### src/rtl/dma_apb_master_if.sv
// Bundle of the command/completion port and the APB requester bus of dma_apb_master.
// The master modport is the requester's view; slave is the host plus DMA register block.
interface dma_apb_master_if #(
  parameter int REG_ADDR_WIDTH = 32,
  parameter int REG_DATA_WIDTH = 32
);
  logic                      cmd_valid;
  logic                      cmd_ready;
  logic [REG_DATA_WIDTH-1:0] cmd_src;
  logic [REG_DATA_WIDTH-1:0] cmd_dest;
  logic [REG_DATA_WIDTH-1:0] cmd_size;
  logic [1:0]                cmd_mode;
  logic                      done_valid;
  logic [1:0]                done_status;
  logic [REG_DATA_WIDTH-1:0] rd_data;
  logic                      busy;
  logic                      PSEL;
  logic                      PENABLE;
  logic                      PWRITE;
  logic [REG_ADDR_WIDTH-1:0] PADDR;
  logic [REG_DATA_WIDTH-1:0] PWDATA;
  logic                      PREADY;
  logic [REG_DATA_WIDTH-1:0] PRDATA;
  logic                      INTR;

  modport master (
    input  cmd_valid, cmd_src, cmd_dest, cmd_size, cmd_mode,
    input  PREADY, PRDATA, INTR,
    output cmd_ready, done_valid, done_status, rd_data, busy,
    output PSEL, PENABLE, PWRITE, PADDR, PWDATA
  );

  modport slave (
    output cmd_valid, cmd_src, cmd_dest, cmd_size, cmd_mode,
    output PREADY, PRDATA, INTR,
    input  cmd_ready, done_valid, done_status, rd_data, busy,
    input  PSEL, PENABLE, PWRITE, PADDR, PWDATA
  );
endinterface

### src/rtl/dma_apb_master.sv
// APB requester that programs the DMA register block (src, dest, size, then mode),
// waits for the DMA interrupt, reads mode back and reports one status per command.
module dma_apb_master #(
  parameter int REG_ADDR_WIDTH = 32,
  parameter int REG_DATA_WIDTH = 32,
  parameter int APB_TIMEOUT    = 16,
  parameter int INTR_TIMEOUT   = 65535
) (
  input  logic                  CLK,
  input  logic                  RST,
  dma_apb_master_if.master      bus,
  output logic [2:0]            dbg_state
);

  typedef enum logic [2:0] {
    S_IDLE      = 3'd0,
    S_SETUP     = 3'd1,
    S_ACCESS    = 3'd2,
    S_WAIT_INTR = 3'd3,
    S_RD_SETUP  = 3'd4,
    S_RD_ACCESS = 3'd5,
    S_DONE      = 3'd6
  } state_t;

  localparam int CNT_W = 17;
  localparam logic [1:0] ST_OK       = 2'd0;
  localparam logic [1:0] ST_APB_TO   = 2'd1;
  localparam logic [1:0] ST_INTR_TO  = 2'd2;
  localparam logic [1:0] ST_MISMATCH = 2'd3;

  state_t                    state, state_d;
  logic [1:0]                idx, idx_d;
  logic [CNT_W-1:0]          cnt;
  logic [REG_DATA_WIDTH-1:0] src_q, dest_q, size_q;
  logic [REG_DATA_WIDTH-1:0] src_d, dest_d, size_d;
  logic [1:0]                mode_q, mode_d;
  logic                      intr_seen;
  logic [1:0]                status_d;
  logic                      cmd_ready;
  logic                      accept;
  logic                      apb_to, intr_to;

  logic                      psel_q, penable_q, pwrite_q;
  logic [REG_ADDR_WIDTH-1:0] paddr_q;
  logic [REG_DATA_WIDTH-1:0] pwdata_q;
  logic                      psel_d, penable_d, pwrite_d;
  logic [REG_ADDR_WIDTH-1:0] paddr_d;
  logic [REG_DATA_WIDTH-1:0] pwdata_d;
  logic                      done_valid_q;
  logic [1:0]                done_status_q;
  logic [REG_DATA_WIDTH-1:0] rd_data_q;

  // Command handshake: a command transfers on the rising CLK edge where
  // cmd_valid && cmd_ready; cmd_ready is high only in IDLE and never while RST is high.
  assign cmd_ready = (state == S_IDLE) && !RST;
  assign accept    = bus.cmd_valid && cmd_ready;
  assign apb_to    = (cnt == CNT_W'(APB_TIMEOUT - 1));
  assign intr_to   = (cnt == CNT_W'(INTR_TIMEOUT - 1));

  // State register plus every registered output.
  always_ff @(posedge CLK or posedge RST) begin
    if (RST) begin
      state         <= S_IDLE;
      idx           <= '0;
      cnt           <= '0;
      src_q         <= '0;
      dest_q        <= '0;
      size_q        <= '0;
      mode_q        <= '0;
      intr_seen     <= 1'b0;
      psel_q        <= 1'b0;
      penable_q     <= 1'b0;
      pwrite_q      <= 1'b0;
      paddr_q       <= '0;
      pwdata_q      <= '0;
      done_valid_q  <= 1'b0;
      done_status_q <= '0;
      rd_data_q     <= '0;
    end else begin
      state  <= state_d;
      idx    <= idx_d;
      src_q  <= src_d;
      dest_q <= dest_d;
      size_q <= size_d;
      mode_q <= mode_d;

      // One counter serves both the APB wait and the interrupt wait.
      if (state_d != state)
        cnt <= '0;
      else if (state == S_ACCESS || state == S_RD_ACCESS || state == S_WAIT_INTR)
        cnt <= cnt + 1'b1;

      // The slave may fire INTR while the mode write is still in its access phase.
      if (state == S_ACCESS && idx == 2'd3 && bus.INTR)
        intr_seen <= 1'b1;
      else if (state != S_ACCESS)
        intr_seen <= 1'b0;

      if (state == S_RD_ACCESS && bus.PREADY)
        rd_data_q <= bus.PRDATA;

      psel_q        <= psel_d;
      penable_q     <= penable_d;
      pwrite_q      <= pwrite_d;
      paddr_q       <= paddr_d;
      pwdata_q      <= pwdata_d;
      done_valid_q  <= (state_d == S_DONE);
      done_status_q <= (state_d == S_DONE) ? status_d : 2'd0;
    end
  end

  // Next-state logic.
  always_comb begin
    state_d  = state;
    idx_d    = idx;
    status_d = ST_OK;
    src_d    = src_q;
    dest_d   = dest_q;
    size_d   = size_q;
    mode_d   = mode_q;
    case (state)
      S_IDLE: begin
        if (accept) begin
          src_d   = bus.cmd_src;
          dest_d  = bus.cmd_dest;
          size_d  = bus.cmd_size;
          mode_d  = bus.cmd_mode;
          idx_d   = 2'd0;
          state_d = S_SETUP;
        end
      end
      S_SETUP: state_d = S_ACCESS;
      S_ACCESS: begin
        if (bus.PREADY) begin
          if (idx != 2'd3) begin
            idx_d   = idx + 2'd1;
            state_d = S_SETUP;
          end else if (mode_q != 2'd0) begin
            state_d = S_WAIT_INTR;
          end else begin
            state_d  = S_DONE;
            status_d = ST_OK;
          end
        end else if (apb_to) begin
          state_d  = S_DONE;
          status_d = ST_APB_TO;
        end
      end
      S_WAIT_INTR: begin
        if (bus.INTR || intr_seen) begin
          state_d = S_RD_SETUP;
        end else if (intr_to) begin
          state_d  = S_DONE;
          status_d = ST_INTR_TO;
        end
      end
      S_RD_SETUP: state_d = S_RD_ACCESS;
      S_RD_ACCESS: begin
        if (bus.PREADY) begin
          state_d  = S_DONE;
          status_d = (bus.PRDATA == '0) ? ST_OK : ST_MISMATCH;
        end else if (apb_to) begin
          state_d  = S_DONE;
          status_d = ST_APB_TO;
        end
      end
      S_DONE:  state_d = S_IDLE;
      default: state_d = S_IDLE;
    endcase
  end

  // Output logic, decoded from the upcoming state so the bus pins come straight from flops.
  always_comb begin
    psel_d    = 1'b0;
    penable_d = 1'b0;
    pwrite_d  = 1'b0;
    paddr_d   = '0;
    pwdata_d  = '0;
    case (state_d)
      S_SETUP, S_ACCESS: begin
        psel_d    = 1'b1;
        penable_d = (state_d == S_ACCESS);
        pwrite_d  = 1'b1;
        paddr_d   = REG_ADDR_WIDTH'({idx_d, 2'b00});
        case (idx_d)
          2'd0:    pwdata_d = src_d;
          2'd1:    pwdata_d = dest_d;
          2'd2:    pwdata_d = size_d;
          default: pwdata_d = REG_DATA_WIDTH'(mode_d);
        endcase
      end
      S_RD_SETUP, S_RD_ACCESS: begin
        psel_d    = 1'b1;
        penable_d = (state_d == S_RD_ACCESS);
        paddr_d   = REG_ADDR_WIDTH'(12);
      end
      default: ;
    endcase
  end

  assign bus.cmd_ready   = cmd_ready;
  assign bus.busy        = (state != S_IDLE);
  assign bus.PSEL        = psel_q;
  assign bus.PENABLE     = penable_q;
  assign bus.PWRITE      = pwrite_q;
  assign bus.PADDR       = paddr_q;
  assign bus.PWDATA      = pwdata_q;
  assign bus.done_valid  = done_valid_q;
  assign bus.done_status = done_status_q;
  assign bus.rd_data     = rd_data_q;
  assign dbg_state       = state;

endmodule

### src/flat_wrapper.sv
// flat-port wrapper written by rule: the top's interface ports become plain ports
module dma_apb_master_flat 
#(
  parameter int REG_ADDR_WIDTH = 32,
  parameter int REG_DATA_WIDTH = 32,
  parameter int APB_TIMEOUT    = 16,
  parameter int INTR_TIMEOUT   = 65535
)
  (CLK, RST, dbg_state, bus_cmd_valid, bus_cmd_src, bus_cmd_dest, bus_cmd_size, bus_cmd_mode, bus_PREADY, bus_PRDATA, bus_INTR, bus_cmd_ready, bus_done_valid, bus_done_status, bus_rd_data, bus_busy, bus_PSEL, bus_PENABLE, bus_PWRITE, bus_PADDR, bus_PWDATA);
  dma_apb_master_if #(.REG_ADDR_WIDTH(REG_ADDR_WIDTH), .REG_DATA_WIDTH(REG_DATA_WIDTH)) bus_i ();
  input  logic CLK;
  input  logic RST;
  output logic [2:0] dbg_state;
  input wire logic [$bits(bus_i.cmd_valid)-1:0] bus_cmd_valid;
  input wire logic [$bits(bus_i.cmd_src)-1:0] bus_cmd_src;
  input wire logic [$bits(bus_i.cmd_dest)-1:0] bus_cmd_dest;
  input wire logic [$bits(bus_i.cmd_size)-1:0] bus_cmd_size;
  input wire logic [$bits(bus_i.cmd_mode)-1:0] bus_cmd_mode;
  input wire logic [$bits(bus_i.PREADY)-1:0] bus_PREADY;
  input wire logic [$bits(bus_i.PRDATA)-1:0] bus_PRDATA;
  input wire logic [$bits(bus_i.INTR)-1:0] bus_INTR;
  output wire logic [$bits(bus_i.cmd_ready)-1:0] bus_cmd_ready;
  output wire logic [$bits(bus_i.done_valid)-1:0] bus_done_valid;
  output wire logic [$bits(bus_i.done_status)-1:0] bus_done_status;
  output wire logic [$bits(bus_i.rd_data)-1:0] bus_rd_data;
  output wire logic [$bits(bus_i.busy)-1:0] bus_busy;
  output wire logic [$bits(bus_i.PSEL)-1:0] bus_PSEL;
  output wire logic [$bits(bus_i.PENABLE)-1:0] bus_PENABLE;
  output wire logic [$bits(bus_i.PWRITE)-1:0] bus_PWRITE;
  output wire logic [$bits(bus_i.PADDR)-1:0] bus_PADDR;
  output wire logic [$bits(bus_i.PWDATA)-1:0] bus_PWDATA;
  assign bus_i.cmd_valid = bus_cmd_valid;
  assign bus_i.cmd_src = bus_cmd_src;
  assign bus_i.cmd_dest = bus_cmd_dest;
  assign bus_i.cmd_size = bus_cmd_size;
  assign bus_i.cmd_mode = bus_cmd_mode;
  assign bus_i.PREADY = bus_PREADY;
  assign bus_i.PRDATA = bus_PRDATA;
  assign bus_i.INTR = bus_INTR;
  assign bus_cmd_ready = bus_i.cmd_ready;
  assign bus_done_valid = bus_i.done_valid;
  assign bus_done_status = bus_i.done_status;
  assign bus_rd_data = bus_i.rd_data;
  assign bus_busy = bus_i.busy;
  assign bus_PSEL = bus_i.PSEL;
  assign bus_PENABLE = bus_i.PENABLE;
  assign bus_PWRITE = bus_i.PWRITE;
  assign bus_PADDR = bus_i.PADDR;
  assign bus_PWDATA = bus_i.PWDATA;
  dma_apb_master #(.REG_ADDR_WIDTH(REG_ADDR_WIDTH), .REG_DATA_WIDTH(REG_DATA_WIDTH), .APB_TIMEOUT(APB_TIMEOUT), .INTR_TIMEOUT(INTR_TIMEOUT)) u_core (.CLK(CLK), .RST(RST), .bus(bus_i), .dbg_state(dbg_state));
endmodule
### config.mk
export PLATFORM = ihp-sg13g2
export DESIGN_NAME = dma_apb_master_flat
export DESIGN_NICKNAME = d
export VERILOG_FILES = /design/src/rtl/dma_apb_master_if.sv /design/src/rtl/dma_apb_master.sv /design/src/flat_wrapper.sv
export SDC_FILE = /design/constraint.sdc
export NUM_CORES = 1
export LEC_CHECK = 0
export ABC_AREA = 1
export BUFFER_PORTS_ARGS = -buffer_cell sg13g2_buf_4
export CAP_MARGIN = 20
export CORE_MARGIN = 22
export CORE_UTILIZATION = 40
export DETAILED_ROUTE_END_ITERATION = 6
export GPL_TIMING_DRIVEN = 0
export PLACE_DENSITY = 0.71
export SYNTH_ARGS = -nofsm -noshare
export SYNTH_HDL_FRONTEND = slang
export SYNTH_SLANG_ARGS = --single-unit
### constraint.sdc
create_clock -name CLK -period 4.9 [get_ports CLK]
set_input_delay 0.49 -clock CLK [delete_from_list [all_inputs] [get_ports CLK]]
set_output_delay 0.49 -clock CLK [all_outputs]
set_load 0.01 [all_outputs]
==> results of run 1 <==
worst paths after layout:
kind,endpoint,slack (ns),cells after the start
setup / recovery,u_core.bus.PWDATA[16]$_DFF_PP0_,2.65,15
hold / removal,u_core.intr_seen$_DFFE_PP0P_,0.30,2
setup reg to reg,u_core.bus.PWDATA[16]$_DFF_PP0_,2.65,15
hold reg to reg,u_core.intr_seen$_DFFE_PP0P_,0.30,2
max in group asynchronous,u_core.src_q[19]$_DFF_PP0_,3.41,7
min in group asynchronous,u_core.src_q[0]$_DFF_PP0_,0.64,4
state kept, by name, summed over array words and instances (netlist names), 3 cells and up:
name,cells
u_core.dbg_state,3
u_core.src_q,32
u_core.bus.rd_data,32
u_core.bus.PWDATA,32
u_core.size_q,32
u_core.cnt,17
u_core.dest_q,32
placed cells by master, fill, tap and decap left out, types with 8 or more instances in the layout:
cell type  synthesis  routed
buf_8              6      39
dfrbpq_1         193     193
inv_1             24      25
a22oi_1           32      32
buf_16             0      16
a21oi_1           22      22
nand2_2           10      10
nor2_2             8       8
nand3_1           18      18
buf_2             17      17
nand2_1           77      77
nor4_1             9       9
a21oi_2           15      15
tielo              1      30
nor2_1            34      34
buf_4             10     220
mux2_1           130     130
buf_1             34      96
power by group:
part	internal [uW]	total [uW]	switching [uW]
clock	970	1460	487
combinational	844	1660	814
sequential	3010	3160	149
total	4830	6280	1450
stage by stage:
stage | area, um^2 | instances | TNS [ns] | power, uW
after floorplan | 15400 | 720 | 0 | 4150
after global placement | 18500 | 930 | -70.63 | 4800
after detailed placement | 18900 | 992 | 0 | 4850
after CTS | 20500 | 1042 | 0 | 6320
after global routing | 20500 | 1042 | 0 | 6560
final | 20500 | 1042 | 0 | 6280
final cells by class:
type | count | area, um^2
multi-input combinational | 404 | 4940
tie | 30 | 218
timing repair buffer | 272 | 3500
inverter | 26 | 145
fill | 1971 | 17100
buffer | 67 | 688
clock inverter | 1 | 5.44
clock buffer | 49 | 1500
sequential | 193 | 9450
worst reg2reg max path, stage delays in order, from the launching register on:
cell	delay, ns
dfrbpq_1	0.19
buf_8	0.09
nor3_2	0.08
inv_1	0.07
nor2_2	0.06
and2_1	0.10
buf_2	0.09
buf_8	0.08
buf_1	0.19
buf_4	0.17
buf_1	0.22
buf_4	0.18
buf_1	0.26
mux2_1	0.23
nand2_1	0.05
a21oi_2	0.06
metal layers:
layer | global-route usage | wire length (um) | vias up | part of all wire
Metal5 | 0 | 0 | - | 0
Metal4 | 0 | 391 | 0 | 0.011
Metal3 | 0.146 | 17500 | 50 | 0.49
Metal2 | 0.193 | 18000 | 2807 | 0.50
Metal1 | - | - | 3174 | -
kinds of logic after synthesis:
group,share of synthesized area
other,0.000476
buffers and inverters,0.0547
AOI/OAI and AO/OA,0.0552
DFF,0.621
and+or+nand+nor,0.104
muxes,0.155
xor gates and xnor gates,0.0105
==> summary.md, run 1 <==
| Metric | Value |
|---|---|
| Outcome | finished, violations left |
| Violations in the final reports | max-fanout violations |
| RSZ-0062 raised after global routing | false |
| Slew headroom | 0.871 |
| First-pass DRT Iterations | 6 |
| Tap Cells | 0 |
| Via count | 6031 |
| CP bufs+invs | 9 |
| Post-Syn Area | 0.0152 mm^2 |
| Final Hold Violating Endpoints | 0 |
| Vias per inst | 5.79 |
| Clock-pin transition on the worst setup and hold timing paths | 0.03 ns |
| CP arrival | 2.49 ns |
| Antenna diodes | 0 |
| # H-tree levels | 5 |
| Place WS | 2.46 ns |
| DRT antenna net count | 0 |
| Largest delay share family, worst path | buffers and inverters |
| GP Congestion | 0.596 |
| Final #Nets | 1178 |
| Die ar. | 0.0572 mm^2 |
| Worst Max-Slew Pin Slew | 0.324 ns |
| Die Span Y | 239 um |
| Fin crit period | 2.25 ns |
| F_max | 0.444 GHz |
| Initial antenna violation count | 0 |
| Cell with the most instances after synthesis | dfrbpq_1 |
| Proportion of layout cells with a drive suffix above 1 | 0.319 |
| Total CTS buffers | 49 |
| Mapped Avg Cell Area | 22.0 um^2 |
| CP Data Required Time | 5.14 ns |
| Fin crit share | 0.460 |
| Synth area leaders | dfrbpq_1 62%, mux2_1 15%, nand2_1 3.7% |
| Worst-Skew Late Latency | 0.37 ns |
| Post-CTS sizing | 0 |
| LEAKAGE | 1.25 uW |
| GRT Total Usage | 0.0837 |
| CP startpoint kind | flip-flop |
| Tightest Hold Check Type | flip-flop to flip-flop |
| Post-CTS Hold Buffers | 0 |
| # rows | 51 |
| Max Cap Violations | 0 |
| Synthesized flop and latch total | 193 |
| Initial Util | 0.406 |
| Remaining DRCs | 0 |
| Most used DFF post-synth | dfrbpq_1 |
| Clk sinks | 193 |
| CP Launch Point | u_core.dbg_state[1]$_DFF_PP0_ |
| Pin count of the biggest net entering global routing | 17 |
| Final Util | 0.544 |
| Setup WS post-layout | 2.65 ns |
| Worst Skew | 0.00684 ns |
| WL final | 35900 um |
| I/O Pins | 242 |
| Critical-path cell list | buf_8 > nor3_2 > inv_1 > nor2_2 > and2_1 > buf_2 > buf_8 > buf_1 > buf_4 > buf_1 > buf_4 > buf_1 > mux2_1 > nand2_1 > a21oi_2 |
| PortBufs | 210 |
| Slew Viols, Final | 0 |
| Min-delay src | u_core.intr_seen$_DFFE_PP0P_ |
| First-pass GRT wire length | 53100 um |
| Root Buffer | buf_8 |
| Core area | 0.0376 mm^2 |
| Vias in the first global route | 6789 |
| Hold_ws | 0.300 ns |
| Slowest cell on the critical path | buf_1 |
| Top cell type's share of synthesized area | 0.621 |
| Number of library cell types mapped by synthesis | 31 |
| Delay of the slowest critical-path stage | 0.26 ns |
| Max VDD drop | 10.6 mV |
| CTS max path bufs | 3 |
| Chip Width | 239 um |
| CTS tree | built |
| Wire per inst | 34.5 um |
| Ys Warns | 1 |
| Crit Path Category | flip-flop to flip-flop |
| Hpwl dp | 28700 um |
| Top cell by count, worst path | buf_1 |
| Final setup viols | 0 |
| R2r startpoint | u_core.dbg_state[1]$_DFF_PP0_ |
| Largest area contributor in the netlist | dfrbpq_1 |
| Max FO, Critical Path | 8 |
| Area Overhead vs Synth | 34.3% |
| Syn Inst Count | 691 |
| Grt ovf | 0 |
| # Post-CTS Setup Buffers | 0 |
| Power per cell area | 307 mW/mm^2 |
| Initial DRC Count | 219 |
| Max-fanout violation count | 1 |
| CP Capture Type | flip-flop |
| Sequential cell area fraction in the yosys report | 0.621 |
| Most frequent cells after synthesis | 193 x dfrbpq_1, 130 x mux2_1, 77 x nand2_1 |
Power figures use the tool's default switching activity.
==> run 2: changes to the inputs <==
Settings changed: ABC_AREA 1 to 0.
Clock period 4.9 ns to 2.1 ns, I/O delays scaled along.
==> run 2 against run 1 <==
The flow still finishes with violations (max-fanout violations). Synthesized cell count down 0.72%. Synthesized area up 2.9%. Core utilization up 1.4 points. Largest cell class unchanged. Sequential cell count unchanged. Via count up 6.0%. Critical endpoint is now u_core.bus.PWDATA[8]$_DFF_PP0_. Critical path type unchanged. Final cell count up 4.3%.
==> summary.md, run 2 <==
| Metric | Value |
|---|---|
| PortBufs | 211 |
| Final Hold Violating Endpoints | 0 |
| Sw power | 3660 uW |
| Slew headroom | 0.879 |
| Clock-pin transition on the worst setup and hold timing paths | 0.03 ns |
| Max Cap Violations | 0 |
| Tap Cells | 0 |
| Outcome | finished, violations left |
| Ys Warns | 1 |
| Final setup viols | 0 |
| Fin crit share | 0.961 |
| First-pass GRT wire length | 54400 um |
| Power per cell area | 709 mW/mm^2 |
| Slowest cell on the critical path | a221oi_1 |
| Initial antenna violation count | 0 |
| R2r startpoint | u_core.dbg_state[2]$_DFF_PP0_ |
| Clk sinks | 193 |
| Critical-path cell list | buf_8 > buf_1 > nand2b_1 > buf_2 > nor2_2 > a221oi_1 > and2_1 > buf_2 > xor2_1 > buf_8 > buf_8 > buf_2 > nor3_2 |
| Metal2 wire length | 19900 um |
| Largest delay share family, worst path | buffers and inverters |
| Worst-Skew Late Latency | 0.38 ns |
| CP Capture Type | flip-flop |
| Hold EP | u_core.bus.rd_data[15]$_DFFE_PP0P_ |
| Syn Inst Count | 686 |
| Total CTS buffers | 49 |
| Cell with the most instances after synthesis | dfrbpq_1 |
| Total power | 15400 uW |
| Grt ovf | 0 |
| Most frequent cells after synthesis | 193 x dfrbpq_1, 132 x mux2_1, 51 x and2_1, 51 x buf_1, 36 x a221oi_1 |
| CP Data Required Time | 2.35 ns |
| Delay of the slowest critical-path stage | 0.24 ns |
| Number of library cell types mapped by synthesis | 32 |
| Mapped Avg Cell Area | 22.9 um^2 |
| Post-Syn Area | 0.0157 mm^2 |
| WL final | 37600 um |
| I/O Pins | 242 |
| Crit Path Category | flip-flop to flip-flop |
| Register-to-register path setup slack | 0.08 ns |
| Violations in the final reports | max-fanout violations |
| Net switching fraction of the power | 0.238 |
| F_max | 0.495 GHz |
| Area Overhead vs Synth | 38.4% |
| Die ar. | 0.0586 mm^2 |
| Max FO, Critical Path | 8 |
| Via count | 6395 |
| Setup TNS | 0 ns |
| Root Buffer | buf_8 |
| Path depth of the worst reg2reg path | 13 |
| Die Span Y | 242 um |
| Synthesized flop and latch total | 193 |
| Worst Max-Slew Pin Slew | 0.303 ns |
| Sequential power share | 0.483 |
| Most common cell after layout, fill and taps aside | buf_4 |
| Proportion of layout cells with a drive suffix above 1 | 0.313 |
| Largest area contributor in the netlist | dfrbpq_1 |
| Clk pwr share | 0.220 |
| Initial Util | 0.403 |
| CTS max path bufs | 3 |
| CP startpoint kind | flip-flop |
| Vias per inst | 5.88 |
| Tightest Hold Check Type | primary input to flip-flop |
| DR WL Metal4 | 414 um |
| Core area | 0.0389 mm^2 |
| Final #Nets | 1223 |
| Sequential cell area fraction in the yosys report | 0.603 |
| GRT Total Usage | 0.0835 |
| # rows | 52 |
| Max-fanout violation count | 1 |
| Initial DRC Count | 368 |
| LEAKAGE | 1.27 uW |
| Chip Width | 242 um |
| First-pass DRT Iterations | 4 |
| Combinational Power Share | 0.297 |
| CTS tree | built |
| Vias in the first global route | 6973 |
| CP bufs+invs | 7 |
| Top cell type's share of synthesized area | 0.603 |
| Pin count of the biggest net entering global routing | 17 |
| Capture point of the worst reg-to-reg path | u_core.bus.PWDATA[8]$_DFF_PP0_ |
| Wire per inst | 34.6 um |
| DRT antenna net count | 0 |
| Slew Viols, Final | 0 |
| Worst Hold Depth | 2 |
| Cell-internal power | 11700 uW |
| Worst Skew | 0.0165 ns |
| Remaining DRCs | 0 |
| Most frequent cells in the layout | 215 x buf_4, 193 x dfrbpq_1, 132 x mux2_1, 106 x buf_1, 51 x and2_1 |
| GP Congestion | 0.572 |
| Fillers | 1991 |
| Fin crit period | 2.02 ns |
| WL Metal3 | 17300 um |
| CP arrival | 2.26 ns |
| Antenna diodes | 0 |
| Hpwl dp | 29300 um |
| # H-tree levels | 5 |
| Most used DFF post-synth | dfrbpq_1 |
| Synth area leaders | dfrbpq_1 60%, mux2_1 15%, a221oi_1 3.3% |
| Min-delay src | bus_PRDATA[15] |
| Max VDD drop | 18.8 mV |
[run 2: area by class of cell]
class,count,area (um^2),area share
tie,30,218,0.0100
sequential,193,9450,0.436
clock inverter,1,5.44,0.000251
timing repair buffer,322,4270,0.197
inverter,13,74.4,0.00343
buffer,76,693,0.0319
multi-input combinational,403,5480,0.252
clock buffer,49,1500,0.0693
[run 2: how the worst max path moves through the flow]
stage | to | startpoint | depth (start not counted) | slack [ns]
after CTS | u_core.bus.PWDATA[2]$_DFF_PP0_ | u_core.dbg_state[1]$_DFF_PP0_ | 11 | 0.07
after floorplan | u_core.bus.PADDR[2]$_DFF_PP0_ | RST | 1 | 0.02
final | u_core.bus.PWDATA[8]$_DFF_PP0_ | u_core.dbg_state[2]$_DFF_PP0_ | 13 | 0.08
after global placement | u_core.src_q[14]$_DFF_PP0_ | RST | 2 | -0.78
after global routing | u_core.bus.PWDATA[8]$_DFF_PP0_ | u_core.dbg_state[2]$_DFF_PP0_ | 13 | -0.02
after detailed placement | u_core.bus.PWDATA[30]$_DFF_PP0_ | RST | 12 | -0.38
[run 2: routing by layer]
metal,GRT usage,share of wire,vias up
Metal1,-,-,3350
Metal2,0.200,0.53,2970
Metal3,0.140,0.46,75
Metal4,0,0.011,0
Metal5,0,0,-
[run 2: metrics by stage]
stage          instance area [um^2]  hold WS [ns]  std cells  setup WS [ns]   util
6_report                      21700        0.0333       1087         0.0811  0.558
5_1_grt                       21700      0.000628       1087        -0.0159  0.558
4_1_cts                       21000      0.000123       1044         0.0715  0.541
3_5_place_dp                  19400         0.294        992         -0.376  0.500
3_3_place_gp                  19000         0.286        926         -0.781  0.488
2_1_floorplan                 15900         0.274        715         0.0191      -
[run 2: logic make-up (layout without fill, tap and decap cells)]
group | Yosys count | in the layout | share of synthesized area
DFF | 193 | 193 | 0.603
and+or+nand+nor | 185 | 185 | 0.124
muxes | 132 | 132 | 0.153
buffers and inverters | 89 | 461 | 0.0486
AOI/OAI and AO/OA | 67 | 67 | 0.0536
xor gates and xnor gates | 19 | 19 | 0.0176
other | 1 | 30 | 0.000463
[run 2: timing repair]
| item | 4_1_cts | 5_1_grt |
|---|---|---|
| hold buffers | 1 | 39 |
| endpoints found under the hold margin | 1 | 39 |
| pin swaps | 0 | 2 |
| gates cloned | 0 | 0 |
| endpoints found under the setup margin | 48 | 40 |
| setup buffers | 1 | 4 |
| resized for setup | 13 | 4 |
[run 2: power groups by stage]
stage,Clock (uW),Combinational [uW],Sequential (uW)
after global routing,3580,4970,7520
after detailed placement,0,4440,7460
after CTS,3430,4530,7430
after global placement,0,4220,7470
after floorplan,0,2620,7490
final,3390,4580,7430
==> run 3: changes to the inputs <==
Settings changed: CORE_UTILIZATION 40 to 53, HOLD_SLACK_MARGIN set to 0.15, PLACE_DENSITY 0.71 to 0.88.
==> run 3 against run 2 <==
The flow still finishes with violations (max-fanout violations). Worst setup slack better by 0.0072 ns. Via count is 18% higher. Final cell count is 8.4% higher. First-iteration DRC count is 54% higher. Final area is 7.0% higher.
==> summary.md, run 3 (synthesis gave the netlist of run 2 again) <==
| Metric | Value |
|---|---|
| Largest delay share family, worst path | buffers and inverters |
| Placed Cells | 994 |
| Most common cell after layout, fill and taps aside | buf_4 |
| Non-filler instance count after layout | 1178 |
| CTS tree | built |
| Fin crit period | 2.01 ns |
| Outcome | finished, violations left |
| Remaining DRCs | 0 |
| Max-fanout violation count | 1 |
| Root Buffer | buf_8 |
| Die Span Y | 216 um |
| Clk sinks | 193 |
| Post-DP Area | 0.0195 mm^2 |
| First-pass DRT Iterations | 4 |
| Vias per inst | 6.41 |
| Fin crit share | 0.958 |
| Core area | 0.0292 mm^2 |
| Final setup viols | 0 |
| Worst Skew | 0.00997 ns |
| CP Capture Type | flip-flop |
| RSZ-0062 raised after global routing | false |
| Wire per inst | 37.5 um |
| Power per cell area | 682 mW/mm^2 |
| Grt ovf | 0 |
| Vias in the first global route | 7911 |
| LEAKAGE | 0.643 uW |
| WL final | 44100 um |
| PortBufs | 211 |
| Tightest Hold Check Type | primary input to flip-flop |
| Chip Width | 216 um |
| # rows | 45 |
| I/O Pins | 242 |
| Via count | 7551 |
| # H-tree levels | 5 |
| CP Data Required Time | 2.35 ns |
| Initial antenna violation count | 0 |
| Total power | 15800 uW |
| Violations in the final reports | max-fanout violations |
| CP arrival | 2.26 ns |
| Fillers | 948 |
| Crit Path Category | flip-flop to flip-flop |
| DRT antenna net count | 0 |
| F_max | 0.497 GHz |
| Slew headroom | 0.873 |
| Initial Util | 0.536 |
| Hpwl dp | 29000 um |
| Worst Max-Slew Pin Slew | 0.320 ns |
| Tap Cells | 0 |
| Max FO, Critical Path | 8 |
| Total CTS buffers | 49 |
| Delay of the slowest critical-path stage | 0.23 ns |
| First-pass GRT wire length | 65500 um |
| CP startpoint kind | flip-flop |
| Most frequent cells in the layout | 217 x buf_4, 193 x dfrbpq_1, 132 x mux2_1, 132 x dlygate4sd3_1, 104 x buf_1 |
| Clock-pin transition on the worst setup and hold timing paths | 0.03 ns |
| Area Overhead vs Synth | 48.1% |
| Antenna diodes | 0 |
| Proportion of layout cells with a drive suffix above 1 | 0.290 |
| Pin count of the biggest net entering global routing | 17 |
| GP Congestion | 0.586 |
| Worst-Skew Late Latency | 0.38 ns |
| Critical-path cell list | buf_8 > buf_1 > nand2b_1 > buf_2 > nor2_2 > a221oi_1 > and2_1 > buf_2 > xor2_1 > buf_8 > buf_8 > buf_2 > nor3_2 |
| Final #Nets | 1314 |
| CTS max path bufs | 3 |
| Slew Viols, Final | 0 |
| GRT Total Usage | 0.125 |
| Initial DRC Count | 565 |
| Slowest cell on the critical path | dfrbpq_1 |
| Final Hold Violating Endpoints | 0 |
| Fin area | 0.0232 mm^2 |
| CP bufs+invs | 7 |
| Max Cap Violations | 0 |
| Max VDD drop | 34.0 mV |
| Die ar. | 0.0467 mm^2 |
run 3: cell types whose count changed in the layout (fill, tap and decap cells not counted), sizes merged:
| cell | before | now |
|---|---|---|
| buf | 407 | 406 |
| dlygate4sd3 | 40 | 132 |
run 3: final timing paths:
| check | slack (ns) | cells past startpoint | endpoint | from |
|---|---|---|---|---|
| setup reg to reg | 0.09 | 13 | u_core.bus.PWDATA[15]$_DFF_PP0_ | u_core.dbg_state[2]$_DFF_PP0_ |
| hold / removal | 0.17 | 4 | u_core.bus.PWDATA[0]$_DFF_PP0_ | bus_cmd_valid |
| setup / recovery | 0.09 | 13 | u_core.bus.PWDATA[15]$_DFF_PP0_ | u_core.dbg_state[2]$_DFF_PP0_ |
| min in group asynchronous | 0.33 | 4 | u_core.size_q[20]$_DFF_PP0_ | RST |
| hold reg to reg | 0.31 | 2 | u_core.intr_seen$_DFFE_PP0P_ | u_core.intr_seen$_DFFE_PP0P_ |
| max in group asynchronous | 0.83 | 8 | u_core.size_q[6]$_DFF_PP0_ | RST |
run 3: per-layer routing:
metal | share of wire | wire length, um | global-route usage
Metal5 | 0.00084 | 37 | 0.000367
Metal4 | 0.056 | 2480 | 0.00715
Metal3 | 0.40 | 17600 | 0.175
Metal2 | 0.54 | 24000 | 0.337
run 3: repair_timing:
action	CTS	global route
hold buffers	132	0
endpoints found under the setup margin	33	42
endpoints found under the hold margin	133	0
setup buffers	2	0
gates resized for setup	8	14
run 3: report_power, final:
part           internal [uW]  switching [uW]
sequential              7090             419
combinational           2490            2410
clock                   2260            1170
run 3: final cells by class:
type	instances	area [um^2]	area share
multi-input cells	403	5490	0.236
flip-flops and latches	193	9450	0.407
plain buffers	76	695	0.0299
clock inverters	1	5.44	0.000234
tie cells	30	218	0.00938
clock buffers	49	1500	0.0648
inverters	13	74.4	0.00320
repair buffers	413	5780	0.249
run 3: worst register-to-register path: stages (launching register included):
cell and delay, ns:
dfrbpq_1 0.23, buf_8 0.10, buf_1 0.15, nand2b_1 0.11, buf_2 0.13, nor2_2 0.12, a221oi_1 0.22, and2_1 0.13
buf_2 0.10, xor2_1 0.14, buf_8 0.12, buf_8 0.08, buf_2 0.17, nor3_2 0.08
run 3: through the flow:
stage,utilization,hold slack [ns],setup TNS [ns],worst slack [ns]
3_3_place_gp,0.649,0.287,-114.36,-0.649
2_1_floorplan,-,0.274,0,0.0191
3_5_place_dp,0.665,0.304,-7.25,-0.271
4_1_cts,0.793,0.158,0,0.00570
6_report,0.794,0.173,0,0.0883
5_1_grt,0.794,0.157,0,0.0185
